$ cat src/rtl/rv32i_pkg.sv
// Shared rv32i core types: hazard FSM states, forwarding selects and the stall/flush control bundle.
// Pure declarations: no latency or backpressure of its own.
package rv32i_pkg;

    typedef enum logic [1:0] {
        HZ_INIT     = 2'd0,
        HZ_RUN      = 2'd1,
        HZ_MEM_WAIT = 2'd2,
        HZ_ERR      = 2'd3
    } hz_state_e;

    typedef enum logic [1:0] {
        FWD_RF  = 2'b00,
        FWD_WB  = 2'b01,
        FWD_MEM = 2'b10
    } fwd_sel_e;

    // Field order mirrors the port order stallF..stallM, FlushD..FlushW.
    typedef struct packed {
        logic stall_f;
        logic stall_d;
        logic stall_e;
        logic stall_m;
        logic flush_d;
        logic flush_e;
        logic flush_w;
    } hz_ctrl_t;

    localparam hz_ctrl_t HZ_CTL_NONE = hz_ctrl_t'(7'b0000_000);
    localparam hz_ctrl_t HZ_CTL_INIT = hz_ctrl_t'(7'b1000_111);
    localparam hz_ctrl_t HZ_CTL_MEM  = hz_ctrl_t'(7'b1111_001);
    localparam hz_ctrl_t HZ_CTL_BR   = hz_ctrl_t'(7'b0000_110);
    localparam hz_ctrl_t HZ_CTL_LU   = hz_ctrl_t'(7'b1100_010);

endpackage

$ cat src/rtl/hazard_perf_cnt.sv
// Saturating event counter with synchronous clear (clear beats increment).
// Latency: count visible one cycle after inc_i/clr_i; no backpressure, holds at all-ones.
module hazard_perf_cnt
    import rv32i_pkg::*;
#(
    parameter int CNT_W = 32
) (
    input  logic             clk,
    input  logic             rst_n,
    input  logic             inc_i,
    input  logic             clr_i,
    output logic [CNT_W-1:0] cnt_o
);

    logic [CNT_W-1:0] cnt_q, cnt_d;

    always_comb begin
        cnt_d = cnt_q;
        if (clr_i) begin
            cnt_d = '0;
        end else if (inc_i && (cnt_q != {CNT_W{1'b1}})) begin
            cnt_d = cnt_q + CNT_W'(1);
        end
    end

    always_ff @(posedge clk or negedge rst_n) begin
        if (!rst_n) begin
            cnt_q <= '0;
        end else begin
            cnt_q <= cnt_d;
        end
    end

    assign cnt_o = cnt_q;

endmodule

$ cat src/rtl/hazard_ctrl.sv
// Hazard controller for the rv32i F/D/E/M/W pipeline: zero-latency stall/flush/forward controls from state + inputs.
// A data access held off by dmem_ready freezes F..M and bubbles W; a watchdog traps waits that never complete.
module hazard_ctrl
    import rv32i_pkg::*;
#(
    parameter int REG_AW   = 5,
    parameter int INIT_CYC = 2,
    parameter int TIMEOUT  = 256,
    parameter int CNT_W    = 32
) (
    input  logic              clk,
    input  logic              rst_n,
    input  logic [REG_AW-1:0] rs1D,
    input  logic [REG_AW-1:0] rs2D,
    input  logic [REG_AW-1:0] rs1E,
    input  logic [REG_AW-1:0] rs2E,
    input  logic [REG_AW-1:0] rdE,
    input  logic              loadE,
    input  logic              pcsrcE,
    input  logic [REG_AW-1:0] rdM,
    input  logic [REG_AW-1:0] rdW,
    input  logic              regwriteM,
    input  logic              regwriteW,
    input  logic              dmem_req_M,
    input  logic              dmem_ready,
    input  logic              cnt_clr,
    output logic              stallF,
    output logic              stallD,
    output logic              stallE,
    output logic              stallM,
    output logic              FlushD,
    output logic              FlushE,
    output logic              FlushW,
    output logic [1:0]        forwardAE,
    output logic [1:0]        forwardBE,
    output logic [CNT_W-1:0]  stall_cnt,
    output logic [CNT_W-1:0]  flush_cnt,
    output logic              mem_timeout,
    output logic [1:0]        state
);

    localparam int INIT_W = $clog2(INIT_CYC + 1);
    localparam int WAIT_W = (TIMEOUT < 1) ? 1 : $clog2(TIMEOUT + 1);
    localparam logic [INIT_W-1:0] INIT_LAST  = INIT_W'(INIT_CYC - 1);
    localparam logic [WAIT_W-1:0] WAIT_LIMIT = WAIT_W'(TIMEOUT);
    localparam bit WDOG_EN = (TIMEOUT != 0);

    hz_state_e         state_q, state_d;
    logic [INIT_W-1:0] init_cnt_q, init_cnt_d;
    logic [WAIT_W-1:0] wait_cnt_q, wait_cnt_d;
    logic              timeout_q, timeout_d;
    logic              memwait, load_use;
    hz_ctrl_t          run_ctl, ctl;
    logic              stall_inc, flush_inc;

    function automatic fwd_sel_e fwd_pick(
        input logic [REG_AW-1:0] rs,
        input logic [REG_AW-1:0] rd_m,
        input logic [REG_AW-1:0] rd_w,
        input logic              we_m,
        input logic              we_w
    );
        fwd_sel_e sel;
        sel = FWD_RF;
        if (we_m && (rd_m != '0) && (rd_m == rs)) begin
            sel = FWD_MEM;
        end else if (we_w && (rd_w != '0) && (rd_w == rs)) begin
            sel = FWD_WB;
        end
        return sel;
    endfunction

    assign memwait  = dmem_req_M & ~dmem_ready;
    assign load_use = loadE && (rdE != '0) && ((rdE == rs1D) || (rdE == rs2D));

    // A frozen E keeps pcsrcE alive, so a branch seen during a wait is applied when the wait ends.
    always_comb begin
        run_ctl = HZ_CTL_NONE;
        if (memwait) begin
            run_ctl = HZ_CTL_MEM;
        end else if (pcsrcE) begin
            run_ctl = HZ_CTL_BR;
        end else if (load_use) begin
            run_ctl = HZ_CTL_LU;
        end
    end

    always_comb begin
        state_d    = state_q;
        init_cnt_d = init_cnt_q;
        wait_cnt_d = wait_cnt_q;
        timeout_d  = timeout_q;
        ctl        = HZ_CTL_NONE;
        case (state_q)
            HZ_INIT: begin
                ctl = HZ_CTL_INIT;
                if (init_cnt_q == INIT_LAST) begin
                    state_d = HZ_RUN;
                end else begin
                    init_cnt_d = init_cnt_q + INIT_W'(1);
                end
            end
            HZ_RUN: begin
                ctl = run_ctl;
                if (memwait) begin
                    state_d    = HZ_MEM_WAIT;
                    wait_cnt_d = '0;
                end
            end
            HZ_MEM_WAIT: begin
                ctl = run_ctl;
                if (!memwait) begin
                    state_d = HZ_RUN;
                end else if (WDOG_EN && (wait_cnt_q == WAIT_LIMIT)) begin
                    state_d   = HZ_ERR;
                    timeout_d = 1'b1;
                end else if (wait_cnt_q != WAIT_LIMIT) begin
                    wait_cnt_d = wait_cnt_q + WAIT_W'(1);
                end
            end
            HZ_ERR: begin
                ctl = HZ_CTL_MEM;
            end
            default: begin
                ctl     = HZ_CTL_INIT;
                state_d = HZ_INIT;
            end
        endcase
    end

    always_ff @(posedge clk or negedge rst_n) begin
        if (!rst_n) begin
            state_q    <= HZ_INIT;
            init_cnt_q <= '0;
            wait_cnt_q <= '0;
            timeout_q  <= 1'b0;
        end else begin
            state_q    <= state_d;
            init_cnt_q <= init_cnt_d;
            wait_cnt_q <= wait_cnt_d;
            timeout_q  <= timeout_d;
        end
    end

    assign stall_inc = ((state_q == HZ_RUN) || (state_q == HZ_MEM_WAIT)) && ctl.stall_f;
    assign flush_inc = (state_q == HZ_RUN) && ctl.flush_d;

    hazard_perf_cnt #(.CNT_W(CNT_W)) u_stall_cnt (
        .clk   (clk),
        .rst_n (rst_n),
        .inc_i (stall_inc),
        .clr_i (cnt_clr),
        .cnt_o (stall_cnt)
    );

    hazard_perf_cnt #(.CNT_W(CNT_W)) u_flush_cnt (
        .clk   (clk),
        .rst_n (rst_n),
        .inc_i (flush_inc),
        .clr_i (cnt_clr),
        .cnt_o (flush_cnt)
    );

    assign stallF      = ctl.stall_f;
    assign stallD      = ctl.stall_d;
    assign stallE      = ctl.stall_e;
    assign stallM      = ctl.stall_m;
    assign FlushD      = ctl.flush_d;
    assign FlushE      = ctl.flush_e;
    assign FlushW      = ctl.flush_w;
    assign forwardAE   = fwd_pick(rs1E, rdM, rdW, regwriteM, regwriteW);
    assign forwardBE   = fwd_pick(rs2E, rdM, rdW, regwriteM, regwriteW);
    assign mem_timeout = timeout_q;
    assign state       = state_q;

endmodule

$ cat config.mk
export PLATFORM = asap7
export DESIGN_NAME = hazard_ctrl
export DESIGN_NICKNAME = d
export VERILOG_FILES = /design/src/rtl/rv32i_pkg.sv /design/src/rtl/hazard_perf_cnt.sv /design/src/rtl/hazard_ctrl.sv
export SDC_FILE = /design/constraint.sdc
export NUM_CORES = 1
export LEC_CHECK = 0
export BUFFER_PORTS_ARGS = -buffer_cell BUFx2_ASAP7_75t_R
export CAP_MARGIN = 20
export CORE_AREA = 1 1 12 12.2
export CORNER = TC
export CTS_CLUSTER_DIAMETER = 50
export DETAILED_ROUTE_END_ITERATION = 10
export DIE_AREA = 0 0 13 13.2
export PLACE_DENSITY_LB_ADDON = 0.08
export SETUP_SLACK_MARGIN = 20.0
export SYNTH_ARGS = -nofsm -noshare
export SYNTH_HDL_FRONTEND = slang
export SYNTH_SLANG_ARGS = --single-unit
export TNS_END_PERCENT = 10
$ cat constraint.sdc
# times in ps, capacitances in fF
create_clock -name clk -period 640 [get_ports clk]
set_input_delay 32 -clock clk [delete_from_list [all_inputs] [get_ports clk]]
set_output_delay 32 -clock clk [all_outputs]
set_load 5 [all_outputs]
# Yosys cells after proc, flatten, opt, wreduce, memory -nomap -nowiden
# Index checks and enable logic that the tools add are counted.
[word_totals] register_bits=78
[classes] add_sub_neg=4 eq_ne=20 mux=22 bitwise=3 n_reduce_logical=27
[ops] operator="32-bit 2-to-1 mux" n=4
[ops] operator="32-bit by 1-bit adder with 32-bit output, second input constant" n=2
[ops] operator="32-bit != test, second input constant" n=2
[ops] operator="9-bit 2-to-1 mux" n=4
[ops] operator="5-bit equality test" n=6
[ops] operator="7-bit 2-to-1 mux" n=3
[ops] operator="7-bit one-hot mux with 3 select lines" n=1
[ops] operator="9-bit one-hot mux with 2 select lines" n=1
[ops] operator="5-bit nonzero test" n=3
[ops] operator="1-bit logical AND" n=12
[ops] operator="2-bit 2-to-1 mux" n=6
[ops] operator="2-bit != test, second input constant" n=5
[ops] operator="9-bit by 1-bit adder with 9-bit output, second input constant" n=1
[ops] operator="9-bit equality test, second input constant" n=1
[ops] operator="9-bit != test, second input constant" n=1
[ops] operator="2-bit one-hot mux with 3 select lines" n=1
[ops] operator="2-bit nonzero test" n=3
[ops] operator="5-bit AND reduction" n=1
[ops] operator="2-bit by 1-bit equality test with 1-bit output, second input constant" n=2
[ops] operator="2-bit equality test, second input constant" n=2
[ops] operator="4-bit AND reduction" n=1
[ops] operator="3-bit != test, second input constant" n=1
[ops] operator="3-bit AND reduction" n=1
[ops] operator="3-bit nonzero test" n=1
[ops] operator="8 further kinds" n=11

# Depth between registers and ports, before layout
# Gate-level depths: netlist of the first run.
[logic_depth] ltp_word=11 depth_mapped=8

# By module
# A second synthesis of the first run with hierarchy kept.
[unflattened] cells_unflattened=578 area_unflattened_um2=79.213
[modules_own_cells] module="hazard_perf_cnt" n_inst=2 cells_each=218 area_each_um2=29.816
[modules_own_cells] module="hazard_ctrl" n_inst=1 cells_each=142 area_each_um2=19.581

# Worst setup path before layout of the first run
# OpenSTA, ideal clock, no wires.
[synth_timing] path_type="register to register" from="register u_stall_cnt.cnt_q[2], in the netlist u_stall_cnt.cnt_o[2]" to="register u_stall_cnt.cnt_q[21], in the netlist u_stall_cnt.cnt_o[21]" t_arrival_ps=324.2 required_ps=615.1 slack_ps=290.9 path_stages_with_launch=9 path_buffers=2 synth_period_minus_slack_ps=349.1 path_cell_list="DFFASRHQNx1 OR5x1 BUFx3 NOR2x2 AND3x4 AOI211x1 BUFx2 AO21x1 AOI21x1"
[synth_via] elab_chain_cells=3 word_cells_on_any_way=6 cone_classes="add/sub (1); eq/ne (1); mux (2); reduce/logical (2)"
[synth_rtl] item="start: declaration" line="hazard_perf_cnt.sv:15" text="logic [CNT_W-1:0] cnt_q, cnt_d;"
[synth_rtl] item="start signal: assignment" line="hazard_perf_cnt.sv:30" text="cnt_q <= cnt_d;"
[synth_rtl] item="32-bit by 1-bit adder with 32-bit output or 32-bit != test (tied branches)" line="hazard_perf_cnt.sv:22, hazard_perf_cnt.sv:21"
[synth_rtl] item="32-bit 2-to-1 mux or 1-bit logical AND (tied branches)" line="hazard_perf_cnt.sv:21" text="end else if (inc_i && (cnt_q != {CNT_W{1'b1}})) begin"
[synth_rtl] item="32-bit 2-to-1 mux or 2-bit nonzero test (tied branches)"
# Several ways; a longest one is shown, not always the timed one. The select of a mux whose other input is x is not followed.
# A chain may end at the register's enable or synchronous reset.

# Final worst setup path of the first run
[layout_timing] from="register u_flush_cnt.cnt_q[0], in the netlist u_flush_cnt.cnt_o[0]" to="register u_flush_cnt.cnt_q[3], in the netlist u_flush_cnt.cnt_o[3]"
[layout_via] elab_chain_cells=3 word_cells_on_any_way=6 cone_classes="add/sub (1); eq/ne (1); mux (2); reduce/logical (2)"
[layout_rtl] item="start: declaration" line="hazard_perf_cnt.sv:15"
[layout_rtl] item="start signal: assignment" line="hazard_perf_cnt.sv:30"
[layout_rtl] item="32-bit by 1-bit adder with 32-bit output or 32-bit != test (tied branches)" line="hazard_perf_cnt.sv:22, hazard_perf_cnt.sv:21"
[layout_rtl] item="32-bit 2-to-1 mux or 1-bit logical AND (tied branches)" line="hazard_perf_cnt.sv:21"
[layout_rtl] item="32-bit 2-to-1 mux or 2-bit nonzero test (tied branches)"
# Several ways; a longest one is shown, not always the timed one. The select of a mux whose other input is x is not followed.

==> results of run 1 <==
-- cell families after synthesis --
logic type      count (synthesis)
other cells                     1
xor+xnor                       43
flops                          78
buf+inv                       100
compound gates                 81
simple gates                  210
fa+ha+maj                       3
-- through the flow --
| step | total power, mW | std cells | hold slack (ps) | utilization | area (µm²) |
|---|---|---|---|---|---|
| after global placement | 0.142 | 780 | 57.9 | 0.697 | 84.6 |
| after floorplan | 0.130 | 593 | 10.8 | - | 74.6 |
| after global routing | 0.245 | 798 | 8.89 | 0.718 | 87.1 |
| after detailed placement | 0.143 | 780 | 58.8 | 0.697 | 84.6 |
| after CTS | 0.236 | 796 | 10.8 | 0.714 | 86.6 |
| final | 0.237 | 798 | 5.14 | 0.718 | 87.1 |
-- layout make-up --
type | count | area, µm²
Clock inverter | 5 | 0.685
Sequential cell | 78 | 29.6
Tie cell | 78 | 3.41
Multi-Input combinational cell | 337 | 36.6
Tap cell | 82 | 2.39
Timing Repair Buffer | 126 | 9.59
Inverter | 81 | 3.54
Fill cell | 654 | 34.2
Clock buffer | 11 | 1.30
-- sequential cells by signal, summed over array words and instances (netlist names) --
name,count
state,2
init_cnt_q,2
u_flush_cnt.cnt_o,32
u_stall_cnt.cnt_o,32
wait_cnt_q,9
mem_timeout,1
-- synthesized netlist by cell type (all sizes together), types with 2 or more instances --
cell type | n | area [µm²]
AND2 | 18 | 1.57
AND3 | 49 | 4.40
AND4 | 7 | 0.714
AND5 | 6 | 0.700
AO21 | 31 | 2.71
AOI21 | 14 | 1.63
AOI211 | 5 | 0.875
AOI221 | 2 | 0.408
BUF | 19 | 1.43
DFFASRHQN | 78 | 29.6
INV | 81 | 3.54
MAJ | 3 | 0.394
NAND2 | 26 | 2.27
NOR2 | 14 | 1.28
NOR3 | 4 | 0.642
OA21 | 8 | 0.816
OA211 | 5 | 0.583
OAI21 | 13 | 1.52
OR2 | 9 | 0.787
OR3 | 32 | 2.80
OR4 | 25 | 2.55
OR5 | 19 | 2.22
XNOR2 | 30 | 4.81
XOR2 | 13 | 2.08
-- worst min-delay path: stages --
cell	delay (ps)
BUFx2	13
BUFx2	16
BUFx3	47
-- what timing repair did --
item | 4_1_cts | 5_1_grt
hold endpoints to repair | 0 | 35
setup buffers | 0 | 0
hold buffers | 0 | 1
gates resized for setup | 0 | 0
-- routing by layer --
layer,vias to the layer above,part of all wire,wire length (µm),track usage
M6,0,0,0,0
M4,64,0.12,171,0.0524
M7,-,0,0,0
M1,2088,-,-,-
M5,0,0.033,47,0.0283
M3,354,0.50,721,0.208
M2,2929,0.35,502,0.230
-- layout by cell type (no fill, tap or decap), types with 2 or more instances in the layout --
cell / n
TIEHIx1: 78
AND2x2: 18
OR4x1: 25
OR3x1: 32
AOI221x1: 2
NOR3x1: 4
INVx4: 2
XNOR2x2: 30
AOI211x1: 5
OR2x2: 9
INVx1: 81
AND3x1: 48
NOR2x1: 13
NAND2x1: 26
MAJx2: 3
AND4x1: 7
OA211x2: 5
BUFx4: 9
AOI21x1: 14
AO21x1: 31
AND5x1: 6
OR5x1: 19
OAI21x1: 13
DFFASRHQNx1: 78
OA21x2: 8
BUFx3: 3
XOR2x2: 13
BUFx2: 122
-- power by group --
group	switching, mW	internal [mW]	leakage, nW
sequential	0.00657	0.0890	11.3
combinational	0.0232	0.0222	52.3
clock	0.0544	0.0414	2.20
-- worst min path at each step --
stage / start / endpoint / slack, ps / cells past startpoint
after floorplan: rst_n / init_cnt_q[0] / 11 / 0
after global placement: u_stall_cnt.cnt_o[31] / u_stall_cnt.cnt_o[31] / 58 / 1
after detailed placement: u_stall_cnt.cnt_o[31] / u_stall_cnt.cnt_o[31] / 59 / 1
after CTS: cnt_clr / u_stall_cnt.cnt_o[26] / 11 / 2
after global routing: rst_n / u_stall_cnt.cnt_o[5] / 9 / 3
final: rst_n / u_stall_cnt.cnt_o[5] / 5 / 3
==> impl_metrics.ini, run 1 <==
[synthesis]
synth_warnings = 1
synth_fa_ha_area_frac = 0.00553
yosysSeqAreaShare = 0.415
postSynthAreaPerCell_um2 = 0.138
synth_comb_area_leader = simple AND/OR/NAND/NOR gates
synth-xor-area-share = 0.0968
yosys_most_used_dff = DFFASRHQNx1
synth-compound-area-share = 0.130
netlist_area_um2 = 71.2
synth-seq-cells = 78
ys_types = 32
syn_inst = 516
synth_simple_gate_area_share = 0.282
synthArstFlopShare = 1.00

[min_path]
hp-class = in -> async

[critical_path]
rr_endpoint = u_flush_cnt.cnt_o[3]
timing.rr.start = u_flush_cnt.cnt_o[0]
critPathKind = reg -> reg
crit_end = u_flush_cnt.cnt_o[3]
cp_slowest_cell = DFFASRHQNx1
cpMostUsedCell = OR5x1
path_cells = OR5x1, OR3x1, NOR3x1, OR5x1, XNOR2x2, AND2x2
critical_path_buf_inv_count = 0
worst_setup_path_start_kind = flip-flop
cp_top_family = simple AND/OR/NAND/NOR gates
reg2reg_slack_ps = 226
worst-path-stages = 6
crit_required_ps = 688
max_stage_delay_ps = 89
crit_start = u_flush_cnt.cnt_o[0]
end_kind = flip-flop
worstPathMaxFanout = 18
worstRegToRegCells = 6
crit_arrival_ps = 461

[clocking]
cts_root_buffer = BUFx4
clock_latency_ps = 65
ctsLongestPathBuffers = 2
clock_sinks = 78
cts_tree = done
cts_made_buffers = 9
path_clk_slew_ps = 26
h-tree-depth = 3

[run]
maxCapViolCount = 0

[floorplanning]
die_h_um = 13.2
die_w_um = 13
rows = 41
initial_core_util = 0.587
pin_count = 122
fp.coreArea_um2 = 121
dieArea_um2 = 172

[place]
dp_hpwl_um = 1100
place_ws_ps = 236
place.port_buffers = 121
routabilityCongestion = 0.549

[global_routing]
grt_pass1_vias = 5264
grt-ovfl-total = 0
grt_pass1_wl_um = 2390
grtUsageTotal = 0.105
grt_max_degree = 79

[power]
p_leak_nw = 65.8
powerDensity_nw_per_um2 = 2720
peakVddDrop_mv = 1.37

[timing]
period_minus_slack_ps = 414
tns_ps = 0
min_period_over_period = 0.646
worst_pin_slew_ps = 223
maxSlewViolCount = 0
rsz0062_at_grt = no
fmax_ghz = 2.42
skew_ps = 4.66
maxSlewHeadroom = 0.302
setup_slack_ps = 226
hold_violations = 0
setup_viol = 0

[detailed_routing]
via_per_inst = 6.81
vias = 5435
wl_per_cell_um = 1.81
initialDrtViolationCount = 72
firstDrtPassIters = 3
totalWireLength_um = 1440
drc = 0
ant_nets = 0

[outcome]
status = finished, final reports clean

[finish]
syn2layout_area_growth_pct = 22.3
drive_above_1_share = 0.325
diodes = 0
final_nets = 755
Note: power is estimated with default switching activity, not from simulation.
==> inputs of run 2 (changes only) <==
--- a/config.mk
+++ b/config.mk
@@ -7,11 +7,11 @@
 export LEC_CHECK = 0
 export BUFFER_PORTS_ARGS = -buffer_cell BUFx2_ASAP7_75t_R
 export CAP_MARGIN = 20
-export CORE_AREA = 1 1 12 12.2
+export CORE_AREA = 1 1 12.4 12.6
 export CORNER = TC
 export CTS_CLUSTER_DIAMETER = 50
 export DETAILED_ROUTE_END_ITERATION = 10
-export DIE_AREA = 0 0 13 13.2
+export DIE_AREA = 0 0 13.4 13.6
 export PLACE_DENSITY_LB_ADDON = 0.08
 export SETUP_SLACK_MARGIN = 20.0
 export SYNTH_ARGS = -nofsm -noshare
==> constraint.sdc (replaced) <==
# times in ps, capacitances in fF
create_clock -name clk -period 420 [get_ports clk]
set_input_delay 21 -clock clk [delete_from_list [all_inputs] [get_ports clk]]
set_output_delay 21 -clock clk [all_outputs]
set_load 5 [all_outputs]
==> run 2 against run 1 <==
Count of clock-buffer cells in the layout grew 1. Die area grew 6.2%. Via count grew 0.74%. Largest cell class unchanged. Global-route usage shrank 0.44 points.
==> impl_metrics.ini, run 2 (synthesis results as in run 1) <==
[outcome]
status = finished, final reports clean

[critical_path]
critical_path_buf_inv_count = 0
cpMostUsedCell = OR3x1
cp_top_family = simple AND/OR/NAND/NOR gates
end_kind = flip-flop
worst_setup_path_start_kind = flip-flop
critPathKind = reg -> reg
cp_slowest_cell = DFFASRHQNx1
crit_required_ps = 468
worstPathMaxFanout = 14
max_stage_delay_ps = 74
crit_arrival_ps = 426
path_cells = OR5x1, OR3x1, OR3x1, AND5x1, XNOR2x2, AND2x2

[power]
powerDensity_nw_per_um2 = 4100
p_leak_nw = 66.3
total_power_uw = 358
peakVddDrop_mv = 1.44

[min_path]
hp-class = in -> reg

[finish]
drive_above_1_share = 0.332
diodes = 0
final_common_cell = BUFx2
final_nets = 761
final_cell_mix = BUFx2 (124), INVx1 (81), DFFASRHQNx1 (78), TIEHIx1 (78), AND3x1 (48)
syn2layout_area_growth_pct = 22.6
fin_area_um2 = 87.3

[place]
routabilityCongestion = 0.536
place.port_buffers = 121
dp_hpwl_um = 1120
post_dp_cell_area_um2 = 85.3
place_ws_ps = 38.7

[detailed_routing]
firstDrtPassIters = 4
ant_nets = 0
totalWireLength_um = 1440
wl_per_cell_um = 1.79
highest_layer = M5
wl_m2_um = 514
routed-wl-m4_um = 180
via_per_inst = 6.79
vias = 5475
drc = 0
wl_m3_um = 692
initialDrtViolationCount = 103

[timing]
period_minus_slack_ps = 378
hold_violations = 0
maxSlewViolCount = 0
setup_slack_ps = 41.6
fmax_ghz = 2.64
rsz0062_at_grt = no
tns_ps = 0
setup_viol = 0
min_period_over_period = 0.901
worst_pin_slew_ps = 179
skew_ps = 4.46
maxSlewHeadroom = 0.441

[clocking]
path_clk_slew_ps = 25
cts_made_buffers = 9
clock_latency_ps = 64
ctsLongestPathBuffers = 2
cts_root_buffer = BUFx4
h-tree-depth = 3
clock_sinks = 78
cts_tree = done

[floorplanning]
die_w_um = 13.4
pin_count = 122
dieArea_um2 = 182
rows = 42
die_h_um = 13.6
fp.coreArea_um2 = 129
initial_core_util = 0.554

[run]
maxCapViolCount = 0

[global_routing]
grtUsageTotal = 0.101
grt-ovfl-total = 0
grt_max_degree = 42
grt_pass1_wl_um = 2410
grt_pass1_vias = 5285
==> run 2: final cells by class <==
cell class              instances  area [µm²]
inverters                      81        3.54
clock buffers                  12        1.40
multi-input cells             337        36.8
well taps                      84        2.45
fillers                       718        41.3
repair buffers                132        9.81
tie cells                      78        3.41
clock inverters                 4       0.335
flip-flops and latches         78        29.6
==> run 2: repair_timing <==
item / CTS / global route
hold endpoints to repair: 37 / 1
gates resized for setup: 0 / 1
setup buffers: 0 / 0
hold buffers: 1 / 1
setup endpoints to repair: 0 / 1
==> run 2: routing by layer <==
metal | up-vias | track usage
M1 | 2099 | -
M2 | 2954 | 0.216
M3 | 354 | 0.201
M4 | 68 | 0.0468
M5 | 0 | 0.0301
M6 | 0 | 0
M7 | - | 0
==> run 2: stage by stage <==
stage	instances	hold slack (ps)	utilization
3_5_place_dp	788	57.7	0.663
2_1_floorplan	593	-0.163	-
4_1_cts	805	0.164	0.677
6_report	806	2.20	0.679
5_1_grt	806	0.255	0.679
3_3_place_gp	788	56.8	0.663
==> run 2: report_power, final <==
group,switching (mW),internal (mW)
clock,0.0784,0.0652
combinational,0.0360,0.0334
sequential,0.00889,0.136
==> run 2: path summary, 6_finish.rpt <==
path	slack, ps	to	from	cells past startpoint
worst max-delay path	42	u_flush_cnt.cnt_o[26]	u_flush_cnt.cnt_o[2]	6
worst min-delay path	2	u_stall_cnt.cnt_o[26]	cnt_clr	2
worst max register to register	42	u_flush_cnt.cnt_o[26]	u_flush_cnt.cnt_o[2]	6
worst min register to register	59	u_stall_cnt.cnt_o[31]	u_stall_cnt.cnt_o[31]	1
max in group asynchronous	294	wait_cnt_q[3]	rst_n	4
min in group asynchronous	16	u_flush_cnt.cnt_o[20]	rst_n	3
==> inputs of run 3 (changes only) <==
--- a/config.mk
+++ b/config.mk
@@ -7,14 +7,16 @@
 export LEC_CHECK = 0
 export BUFFER_PORTS_ARGS = -buffer_cell BUFx2_ASAP7_75t_R
 export CAP_MARGIN = 20
-export CORE_AREA = 1 1 12.4 12.6
+export CORE_AREA = 1 1 12.9 13.1
 export CORNER = TC
 export CTS_CLUSTER_DIAMETER = 50
 export DETAILED_ROUTE_END_ITERATION = 10
-export DIE_AREA = 0 0 13.4 13.6
-export PLACE_DENSITY_LB_ADDON = 0.08
+export DIE_AREA = 0 0 13.9 14.1
+export PLACE_DENSITY = 0.82
 export SETUP_SLACK_MARGIN = 20.0
 export SYNTH_ARGS = -nofsm -noshare
 export SYNTH_HDL_FRONTEND = slang
+export SYNTH_HIERARCHICAL = 1
+export SYNTH_MINIMUM_KEEP_SIZE = 0
 export SYNTH_SLANG_ARGS = --single-unit
 export TNS_END_PERCENT = 10
==> run 3 against run 2 <==
Die area rose by 7.5%. Hold slack better by 2.5 ps. Clock skew increased by 1.2 ps. Flip-flop and latch count is the same. Synthesized area rose by 11%. Non-clock buffer count decreased by 3. Count of clock-buffer cells in the layout up 1. Combinational power increased to 3.0 times the previous value. Sequential share of layout area fell by 2.5 points. Final area grew 8.0%. First-iteration DRC count increased by 75%. Largest power group is now combinational logic.
==> impl_metrics.ini, run 3 <==
[timing]
maxSlewHeadroom = 0.294
fmax_ghz = 2.73
worst_pin_slew_ps = 226
min_period_over_period = 0.873
setup_viol = 0
period_minus_slack_ps = 366
hold_violations = 0
skew_ps = 5.70
maxSlewViolCount = 0
rsz0062_at_grt = no
tns_ps = 0

[clocking]
path_clk_slew_ps = 26
cts_tree = done
clock_sinks = 78
cts_root_buffer = BUFx4
cts_resized = 0
h-tree-depth = 3
ctsLongestPathBuffers = 2
cts_made_buffers = 9
clock_latency_ps = 67

[critical_path]
crit_required_ps = 480
worstPathMaxFanout = 24
crit_arrival_ps = 427
critPathKind = reg -> reg
worst_setup_path_start_kind = flip-flop
end_kind = flip-flop

[place]
routabilityCongestion = 0.584
place.port_buffers = 121
dp_hpwl_um = 1310

[outcome]
status = finished, final reports clean

[finish]
seqCellArea_um2 = 29.6
drive_above_1_share = 0.346
postLayoutCoreUtil = 0.671
final_cell_mix = BUFx2 (124), INVx1 (93), DFFASRHQNx1 (78), TIEHIx1 (78), AO21x1 (45)
diodes = 0
nFillCells = 734
final_common_cell = BUFx2
final_nets = 813
multi_input_area_um2 = 43.2
syn2layout_area_growth_pct = 19.0

[floorplanning]
pin_count = 122
rows = 44
dieArea_um2 = 196
fp.coreArea_um2 = 140
die_h_um = 14.1
initial_core_util = 0.564
die_w_um = 13.9

[run]
maxCapViolCount = 0

[synthesis]
synth_warnings = 34
synth_comb_area_leader = simple AND/OR/NAND/NOR gates
synth-xor-area-share = 0.0751
yosysMostFrequentCell = INVx1
synth_top_area_share = 0.373
synth-compound-area-share = 0.227
ys_top_cells_by_area = DFFASRHQNx1 (37%), XNOR2x2 (6.9%), INVx1 (5.1%)
syn_inst = 578
ys_types = 34
netlist_area_um2 = 79.2
synth_commonest_cells = INVx1 (93), DFFASRHQNx1 (78), AO21x1 (45)
yosysSeqAreaShare = 0.373
synth-seq-cells = 78
yosys_most_used_dff = DFFASRHQNx1
synth_fa_ha_area_frac = 0
synth_simple_gate_area_share = 0.243
postSynthAreaPerCell_um2 = 0.137
synth.largest_area_cell = DFFASRHQNx1
synthArstFlopShare = 1.00

[global_routing]
grt-ovfl-total = 0
grtUsageTotal = 0.110
grt_max_degree = 48
grt_pass1_wl_um = 2820
grt_pass1_vias = 5970

[power]
peakVddDrop_mv = 2.55
powerDensity_nw_per_um2 = 5730
p_leak_nw = 68.8

[detailed_routing]
wl_per_cell_um = 2.02
drc = 0
initialDrtViolationCount = 180
totalWireLength_um = 1740
ant_nets = 0
via_per_inst = 7.37
firstDrtPassIters = 4
vias = 6351

[min_path]
hp-class = in -> reg
run 3: cell count changes in the layout (fill, tap and decap cells not counted), moves of 13 or more:
cell      delta
OR2x2       +13
NAND2x1     -17
AND3x1      -36
AOI221x1    +16
OA21x2      +20
AO21x1      +14
run 3: worst paths after layout:
kind | slack [ps] | endpoint | cells after the start | start
min reg2reg | 56 | mem_timeout | 1 | mem_timeout
max reg2reg | 54 | u_flush_cnt/cnt_o[20] | 5 | u_flush_cnt/cnt_o[0]
min | 5 | u_stall_cnt/cnt_o[23] | 2 | cnt_clr
min in group asynchronous | 10 | u_stall_cnt/cnt_o[13] | 2 | rst_n
max in group asynchronous | 281 | u_stall_cnt/cnt_o[21] | 3 | rst_n
max | 54 | u_flush_cnt/cnt_o[20] | 5 | u_flush_cnt/cnt_o[0]
run 3: final cells by class:
| type | instances | share of cell area |
|---|---|---|
| Tap cell | 88 | 0.0272 |
| Timing Repair Buffer | 129 | 0.101 |
| Inverter | 93 | 0.0431 |
| Clock buffer | 13 | 0.0178 |
| Clock inverter | 3 | 0.00294 |
| Sequential cell | 78 | 0.314 |
| Multi-Input combinational cell | 380 | 0.458 |
| Tie cell | 78 | 0.0362 |
run 3: power breakdown:
| group | switching [mW] | internal [mW] |
|---|---|---|
| combinational | 0.124 | 0.0842 |
| clock | 0.0803 | 0.0780 |
| sequential | 0.0241 | 0.149 |
run 3: kinds of logic after synthesis:
group,Yosys count
xor+xnor,37
simple gates,198
flops,78
compound gates,145
other cells,3
buf+inv,117
run 3: what timing repair did:
action,in CTS,in global routing
setup buffers,0,0
hold endpoints to repair,20,1
hold buffers,2,1
run 3: routing by layer:
| layer | global-route usage | wire length, µm | up-vias |
|---|---|---|---|
| M1 | - | - | 2362 |
| M2 | 0.245 | 609 | 3416 |
| M4 | 0.0386 | 215 | 74 |
| M5 | 0.0437 | 73 | 0 |
| M7 | 0 | 0 | - |
| M3 | 0.214 | 845 | 499 |
| M6 | 0 | 0 | 0 |
run 3: critical path, cell delays in order, from the launching register on:
cell	delay, ps
DFFASRHQNx1	83
OR5x1	76
OR3x2	57
OA31x2	62
OA211x2	53
OA21x2	25
run 3: through the flow:
stage | hold WS (ps) | instances | power [mW] | setup WS [ps] | instance area, µm²
global placement | 56.5 | 843 | 0.382 | 69.3 | 92.1
floorplan | -0.163 | 653 | 0.352 | 106 | 82.5
finish | 4.68 | 862 | 0.540 | 53.5 | 94.3
detailed placement | 57.9 | 843 | 0.385 | 57.5 | 92.1
global route | 3.63 | 862 | 0.559 | 44.3 | 94.3
CTS | 0.510 | 861 | 0.541 | 57.4 | 94.2
